`src/rtl/logic_gate_array_if.sv`:
```
// Mode-write channel of the logic gate array: a valid/ready write of a
// 3-bit function code into one gate channel.
interface logic_gate_array_if;
    logic       cfg_valid;
    logic       cfg_ready;
    logic [3:0] cfg_chan;
    logic [2:0] cfg_mode;

    modport master (
        output cfg_valid,
        output cfg_chan,
        output cfg_mode,
        input  cfg_ready
    );

    modport slave (
        input  cfg_valid,
        input  cfg_chan,
        input  cfg_mode,
        output cfg_ready
    );
endinterface

```
`src/rtl/logic_gate_array.sv`:
```
// Array of configurable logic gates. Each channel applies its stored function
// to its input slice; results travel down a DELAY-deep shift line to emulate
// propagation delay. A toggle counter watches one selected output.
module logic_gate_array #(
    parameter int CHANNELS = 4,
    parameter int INPUTS   = 2,
    parameter int DELAY    = 2
) (
    input  logic                         clk,
    input  logic                         rst_n,
    input  logic [CHANNELS*INPUTS-1:0]   a,
    output logic [CHANNELS-1:0]          y,
    output logic                         y_valid,
    logic_gate_array_if.slave            cfg,
    input  logic [3:0]                   tgl_sel,
    input  logic                         tgl_clr,
    output logic [15:0]                  tgl_count
);

    localparam int CW = $clog2(DELAY + 1);

    typedef enum logic {
        CFG_IDLE,
        CFG_BUSY
    } cfg_state_t;

    cfg_state_t            cfg_state, cfg_state_nx;
    logic [CW-1:0]         busy_cnt, busy_cnt_nx;
    logic                  cfg_accept;

    logic [2:0]            mode [CHANNELS];
    logic [CHANNELS-1:0]   f_vec;
    logic [CHANNELS-1:0]   sh [DELAY];
    logic [CHANNELS-1:0]   y_next;
    logic [CW-1:0]         fill_cnt;
    logic                  sel_change;

    // Gate evaluation: each channel's function applied to its input slice
    always_comb begin
        f_vec = '0;
        for (int unsigned c = 0; c < CHANNELS; c++) begin : g_eval
            logic [INPUTS-1:0] g;
            g = a[c*INPUTS +: INPUTS];
            case (mode[c])
                3'b000:  f_vec[c] = &g;
                3'b001:  f_vec[c] = ~&g;
                3'b010:  f_vec[c] = |g;
                3'b011:  f_vec[c] = ~|g;
                3'b100:  f_vec[c] = ^g;
                3'b101:  f_vec[c] = ~^g;
                3'b110:  f_vec[c] = g[0];
                default: f_vec[c] = ~g[0];
            endcase
        end
    end

    // Mode table: written on an accepted write to an existing channel
    always_ff @(posedge clk or negedge rst_n) begin
        if (!rst_n) begin
            for (int unsigned c = 0; c < CHANNELS; c++) mode[c] <= '0;
        end else if (cfg_accept) begin
            for (int unsigned c = 0; c < CHANNELS; c++) begin
                if (4'(c) == cfg.cfg_chan) mode[c] <= cfg.cfg_mode;
            end
        end
    end

    // Propagation-delay shift line: stage 0 captures fresh gate results
    always_ff @(posedge clk or negedge rst_n) begin
        if (!rst_n) begin
            for (int unsigned s = 0; s < DELAY; s++) sh[s] <= '0;
        end else begin
            sh[0] <= f_vec;
            for (int unsigned s = 1; s < DELAY; s++) sh[s] <= sh[s-1];
        end
    end

    assign y = sh[DELAY-1];

    // y_next is what y will hold after the coming edge
    generate
        if (DELAY == 1) begin : g_next_direct
            assign y_next = f_vec;
        end else begin : g_next_line
            assign y_next = sh[DELAY-2];
        end
    endgenerate

    // Fill counter: y_valid once DELAY edges have passed since reset
    always_ff @(posedge clk or negedge rst_n) begin
        if (!rst_n) begin
            fill_cnt <= '0;
        end else if (fill_cnt != CW'(DELAY)) begin
            fill_cnt <= fill_cnt + CW'(1);
        end
    end

    assign y_valid = (fill_cnt == CW'(DELAY));

    // Write-handshake state register
    always_ff @(posedge clk or negedge rst_n) begin
        if (!rst_n) begin
            cfg_state <= CFG_IDLE;
            busy_cnt  <= '0;
        end else begin
            cfg_state <= cfg_state_nx;
            busy_cnt  <= busy_cnt_nx;
        end
    end

    // Write handshake: after an accept, hold ready low for DELAY cycles
    always_comb begin
        cfg_state_nx  = cfg_state;
        busy_cnt_nx   = busy_cnt;
        cfg.cfg_ready = (cfg_state == CFG_IDLE);
        cfg_accept    = cfg.cfg_valid && (cfg_state == CFG_IDLE);
        case (cfg_state)
            CFG_IDLE: begin
                if (cfg_accept) begin
                    cfg_state_nx = CFG_BUSY;
                    busy_cnt_nx  = CW'(DELAY);
                end
            end
            default: begin
                busy_cnt_nx = busy_cnt - CW'(1);
                if (busy_cnt == CW'(1)) cfg_state_nx = CFG_IDLE;
            end
        endcase
    end

    // Detect a transition of the monitored output across the coming edge
    always_comb begin
        sel_change = 1'b0;
        for (int unsigned c = 0; c < CHANNELS; c++) begin
            if (4'(c) == tgl_sel) sel_change = y_next[c] ^ y[c];
        end
    end

    // Saturating toggle counter; clear wins over increment
    always_ff @(posedge clk or negedge rst_n) begin
        if (!rst_n) begin
            tgl_count <= '0;
        end else if (tgl_clr) begin
            tgl_count <= '0;
        end else if (y_valid && sel_change && (tgl_count != '1)) begin
            tgl_count <= tgl_count + 16'd1;
        end
    end

endmodule

```
`src/flat_wrapper.sv`:
```
// flat-port wrapper written by rule: the top's interface ports become plain ports
module logic_gate_array_flat 
#(
    parameter int CHANNELS = 4,
    parameter int INPUTS   = 2,
    parameter int DELAY    = 2
)
  (clk, rst_n, a, y, y_valid, tgl_sel, tgl_clr, tgl_count, cfg_cfg_valid, cfg_cfg_chan, cfg_cfg_mode, cfg_cfg_ready);
  logic_gate_array_if cfg_i ();
  input  logic clk;
  input  logic rst_n;
  input  logic [CHANNELS*INPUTS-1:0] a;
  output logic [CHANNELS-1:0] y;
  output logic y_valid;
  input  logic [3:0] tgl_sel;
  input  logic tgl_clr;
  output logic [15:0] tgl_count;
  input wire logic [$bits(cfg_i.cfg_valid)-1:0] cfg_cfg_valid;
  input wire logic [$bits(cfg_i.cfg_chan)-1:0] cfg_cfg_chan;
  input wire logic [$bits(cfg_i.cfg_mode)-1:0] cfg_cfg_mode;
  output wire logic [$bits(cfg_i.cfg_ready)-1:0] cfg_cfg_ready;
  assign cfg_i.cfg_valid = cfg_cfg_valid;
  assign cfg_i.cfg_chan = cfg_cfg_chan;
  assign cfg_i.cfg_mode = cfg_cfg_mode;
  assign cfg_cfg_ready = cfg_i.cfg_ready;
  logic_gate_array #(.CHANNELS(CHANNELS), .INPUTS(INPUTS), .DELAY(DELAY)) u_core (.clk(clk), .rst_n(rst_n), .a(a), .y(y), .y_valid(y_valid), .cfg(cfg_i), .tgl_sel(tgl_sel), .tgl_clr(tgl_clr), .tgl_count(tgl_count));
endmodule
```
`config.mk`:
```
export PLATFORM = ihp-sg13g2
export DESIGN_NAME = logic_gate_array_flat
export DESIGN_NICKNAME = d
export VERILOG_FILES = /design/src/rtl/logic_gate_array_if.sv /design/src/rtl/logic_gate_array.sv /design/src/flat_wrapper.sv
export SDC_FILE = /design/constraint.sdc
export NUM_CORES = 1
export LEC_CHECK = 0
export ABC_AREA = 1
export ABC_CLOCK_PERIOD_IN_PS = 3780
export BUFFER_PORTS_ARGS = -buffer_cell sg13g2_buf_2
export CAP_MARGIN = 10
export CORE_MARGIN = 20
export CORE_UTILIZATION = 55
export CTS_BUF_LIST = sg13g2_buf_8
export CTS_CLUSTER_SIZE = 4
export DETAILED_ROUTE_END_ITERATION = 8
export PLACE_DENSITY = 0.89
export SLEW_MARGIN = 10
export SYNTH_ARGS = -nofsm -noshare
export SYNTH_HDL_FRONTEND = slang
export SYNTH_SLANG_ARGS = --single-unit
```
`constraint.sdc`:
```
create_clock -name clk -period 3.78 [get_ports clk]
set_input_delay 0.378 -clock clk [delete_from_list [all_inputs] [get_ports clk]]
set_output_delay 0.378 -clock clk [all_outputs]
set_load 0.005 [all_outputs]
```
== After elaboration in Yosys (flattened, before gate mapping) ==
Index checks and enable logic that the tools add are counted.

* $add $sub $neg: 3
* Multiply operators: 0
* Div/mod/pow operators: 0
* Order comparisons: 0
* Eq/ne operators: 34
* Shift-type cells: 0
* Muxes and demuxes: 15
* Bitwise gates (word level): 9
* Reduce and logical (&&, ||, !) cells: 39

{| class="wikitable"
|+ Operator list
! cell !! count
|-
| $eq A3 B3 Y1 const B || 12
|-
| $mux W16 || 2
|-
| $pmux W1 S7 || 4
|-
| $eq A3 B2 Y1 const B || 8
|-
| $add A16 B1 Y16 const B || 1
|-
| $eq A2 B4 Y1 const A || 4
|-
| $ne A16 B16 Y1 const B || 1
|-
| $reduce_and A2 Y1 || 8
|-
| $eq A3 B1 Y1 const B || 4
|-
| $logic_not A3 Y1 || 4
|-
| $eq A1 B4 Y1 const A || 2
|-
| $logic_not A1 Y1 || 8
|-
| $logic_not A4 Y1 || 2
|-
| $reduce_or A2 Y1 || 4
|-
| $reduce_xnor A2 Y1 || 4
|-
| $reduce_xor A2 Y1 || 4
|-
| $mux W1 || 7
|-
| $not A1 Y1 || 5
|-
| $mux W2 || 2
|-
| $reduce_bool A2 Y1 || 2
|-
| $xor A1 B1 Y1 || 4
|-
| $logic_and A1 B1 Y1 || 3
|-
| $add A2 B1 Y2 const B || 1
|-
| $eq A2 B1 Y1 const B || 1
|-
| other kinds (3) || 3
|}

* Bits in registers: 41
* Latch bits: 0
* RAM bits: 0
* Memory bits (read-only): 0
* Input bits: 23
* Output and inout port bits: 22
* Word-level logic and storage cells: 110
* Memories kept: 0

== Depth between registers and ports, before layout ==
* Word-level depth: 9
* Depth in mapped cells: 12
* Depth with buffers taken out: 12

== Least setup slack after synthesis ==
No wires, ideal clock.

* Kind: flip-flop to flip-flop
* Start: register u_core.tgl_count[0]
* End: register u_core.tgl_count[10]
* Library setup time: 0.119 ns
* Arrival time: 1.476 ns
* Required time: 3.661 ns
* Path slack: 2.184 ns
* Cell stages (with the launch flop): 13
* Buffers on the path: 1
* Clock period less this slack: 1.596 ns
* Cell sequence: dfrbpq_1 > nand2_2 > nor3_2 > nand4_1 > nor3_2 > nand4_1 > nor3_2 > nand3_1 > nand2_2 > nand2_2 > buf_4 > nand2_1 > nand2_1

* Longest elaborated chain between the ends: 3
* Elaborated cells on any way between the ends: 6
* Classes of those cells: add/sub (1); eq/ne (1); mux (2); reduce/logical (2)

{| class="wikitable"
|+ Ends and longest elaborated chain
! element !! line !! text
|-
| from (decl) || logic_gate_array.sv:17 || <nowiki>output logic [15:0] tgl_count</nowiki>
|-
| from (signal assigned) || logic_gate_array.sv:146 || <nowiki>tgl_count <= tgl_count + 16'd1;</nowiki>
|-
| $add A16 B1 Y16 or $ne A16 B16 Y1 (tied branches) || logic_gate_array.sv:146, logic_gate_array.sv:145 ||
|-
| $mux W16 or $logic_and A1 B1 Y1 (tied branches) || logic_gate_array.sv:145 || <nowiki>end else if (y_valid && sel_change && (tgl_count != '1)) begin</nowiki>
|-
| $mux W16 or $reduce_bool A2 Y1 (tied branches) || n/a ||
|}

Several ways; a longest one is shown, not always the timed one. The select of a mux whose other input is x is not followed.
A chain may end at the register's enable or synchronous reset.

== Final worst setup path ==
* Start: register u_core.tgl_count[0]
* End: register u_core.tgl_count[5]

The elaborated chain is that of the path after synthesis.

==> impl_metrics.env <==
export IMPL_status="finished clean"
export IMPL_dieHeight_um=122
export IMPL_floorplan_initialDensity_pct=59.9
export IMPL_ys_warn_count=1
export IMPL_fmax_ghz=0.482
export IMPL_fin_crit_ns=2.07
export IMPL_stdcell_count=312
export IMPL_rsz0062_at_grt="false"
export IMPL_clkTransAtPathRegs_ns=0.03
export IMPL_grt_util_all_layers_pct=6.42
export IMPL_cts_resized=0
export IMPL_synth_net_count=267
export IMPL_synthTopCellsByCount="nand2_1, dfrbpq_1, nor2_1, inv_1, o21ai_1"
export IMPL_tap_cells=0
export IMPL_drtPass1Iterations=4
export IMPL_routedWlPerCell_um=20.7
export IMPL_grt_start_max_net_pins=9
export IMPL_post_route_util_pct=71.3
export IMPL_htree_levels=3
export IMPL_p_leak_nw=135
export IMPL_ys_seq_area_share_pct=54.3
export IMPL_drv_slew=0
export IMPL_cts_sinks=41
export IMPL_cts_setup_buffers=0
export IMPL_synth_most_common_cell="nand2_1"
export IMPL_antenna_left=0
export IMPL_grt_pass1_wl_mm=10.2
export IMPL_hold_slack_ns=0.220
export IMPL_via_count=1753
export IMPL_critical_path_class="flop to flop"
export IMPL_cts_buffers=9
export IMPL_maxSlewHeadroom_pct=90.0
export IMPL_drv_fanout=0
export IMPL_crit_arrival_ns=2.13
export IMPL_cap_violations=0
export IMPL_worstPathRequired_ns=3.83
export IMPL_gp_congestion=0.495
export IMPL_synth_distinct_cells=19
export IMPL_synthTopCellsByArea="dfrbpq_1, nand2_1, o21ai_1, nor2_1, nand3_1"
export IMPL_die_w_um=122
export IMPL_power_density_nw_per_um2=283
export IMPL_synth_ff_type="dfrbpq_1"
export IMPL_vias_per_cell=5.62
export IMPL_row_count=20
export IMPL_area_growth_pct=18.9
export IMPL_clockBufferDepth=2
export IMPL_hold_violations=0
export IMPL_yosysTopAreaCell="dfrbpq_1"
export IMPL_grt_pass1_vias=1747
export IMPL_ys_ff_latch=41
export IMPL_routed_wl_mm=6.45
export IMPL_io_pins=45
export IMPL_setup_violations=0
export IMPL_start_kind="flop"
export IMPL_root_buffer="buf_8"
export IMPL_clk_latency_ns=0.17
export IMPL_fin_tns_setup_ns=0
export IMPL_fp_dieArea_um2=14900
export IMPL_cp_max_fo=8
export IMPL_synth_top_area_share_pct=54.3
export IMPL_core_area_um2=6170
export IMPL_antenna_found_initial=0
export IMPL_drive_above_1_share_pct=18.9
export IMPL_cts_tree="built"
export IMPL_hpwl_mm=5.07
export IMPL_synth_cells=244
export IMPL_dpl_cell_count=296
export IMPL_grt_overflow=0
export IMPL_peakVddDrop_mv=3.13
export IMPL_fin_skew_ns=0.00263
export IMPL_n_fill_cell=304
export IMPL_period_share_pct=54.9
export IMPL_drt_iter0_markers=61
export IMPL_postSynthAreaPerCell_um2=15.2
export IMPL_drc_errors=0
export IMPL_hp_class="flop to flop"
export IMPL_port_buffers=44
export IMPL_n_antenna_cell=0
export IMPL_endpoint_kind="flop"
export IMPL_power_total_mw=1.25
export IMPL_nNetsFinal=330
export IMPL_tightest_slew_ns=0.250
export IMPL_synth_cell_area_um2=3700
export IMPL_ctsHoldBuffers=0
## worst max-delay path: stages (launching register included)
cell,delay [ns]
dfrbpq_1,0.23
nand2_2,0.08
nor3_2,0.14
nand4_1,0.21
nor3_2,0.17
nand4_1,0.24
nor3_2,0.16
nand3_1,0.15
nand2_2,0.06
buf_1,0.16
buf_1,0.19
nand3_1,0.11
nand2_1,0.05
## cell usage in the layout, fill, tap and decap left out, drive strengths merged
master	netlist	final
a21o	1	1
a21oi	8	8
buf	5	66
dfrbpq	41	41
inv	24	31
nand2	63	63
nand3	19	19
nand4	3	3
nor2	25	25
nor2b	2	2
nor3	19	19
nor4	2	2
o21ai	21	21
or2	2	2
xor2	9	9
## metal layers
metal / wire length (um) / GRT usage, % / vias up
Metal4: 52 / 0 / 0
Metal5: 0 / 0 / -
Metal3: 2550 / 9.28 / 19
Metal2: 3850 / 17.4 / 773
Metal1: - / - / 961
## power breakdown
group          internal [mW]  switching, mW
Clock                  0.180          0.114
Sequential             0.738         0.0476
Combinational         0.0816         0.0844
Total                   1.00          0.246
## stage by stage
| stage | instance area, um2 | worst slack [ns] |
|---|---|---|
| final | 4400 | 1.71 |
| after global routing | 4400 | 1.50 |
| after CTS | 4400 | 1.72 |
| after detailed placement | 4150 | 1.74 |
| after global placement | 4150 | 1.87 |
| after floorplan | 3700 | 2.18 |
## sequential cells by signal, indices dropped and copies added, names as in the netlist
| register | count |
|---|---|
| u_core.busy_cnt | 2 |
| u_core.cfg_state | 1 |
| u_core.fill_cnt | 2 |
| u_core.mode | 12 |
| u_core.tgl_count | 16 |
| u_core.y | 4 |
| u_core.y_next | 4 |
## final timing paths
path	from	to	slack, ns	cells past startpoint
hold reg to reg	u_core.y_next[2]	u_core.y[2]	0.22	0
min in group asynchronous	rst_n	u_core.mode[8]	0.43	1
setup / recovery	u_core.tgl_count[0]	u_core.tgl_count[5]	1.71	12
hold / removal	u_core.y_next[2]	u_core.y[2]	0.22	0
setup reg to reg	u_core.tgl_count[0]	u_core.tgl_count[5]	1.71	12
max in group asynchronous	rst_n	u_core.tgl_count[4]	2.81	3
## area by class of cell
type / instances / area [um2] / share of cell area (%)
Inverter: 24 / 131 / 2.97
Clock buffer: 9 / 212 / 4.83
Clock inverter: 7 / 38.1 / 0.867
Multi-Input combinational cell: 174 / 1510 / 34.4
Sequential cell: 41 / 2010 / 45.7
Timing Repair Buffer: 57 / 494 / 11.2
## cells by family (layout without fill, tap and decap cells)
| kind of cell | Yosys count | count (layout) | share of synthesized area [%] |
|---|---|---|---|
| and+or+nand+nor | 135 | 135 | 29.9 |
| AOI/OAI and AO/OA | 30 | 30 | 7.46 |
| DFF | 41 | 41 | 54.3 |
| buffers and inverters | 29 | 97 | 4.76 |
| xor gates and xnor gates | 9 | 9 | 3.53 |
(Power assumes the default switching activity.)
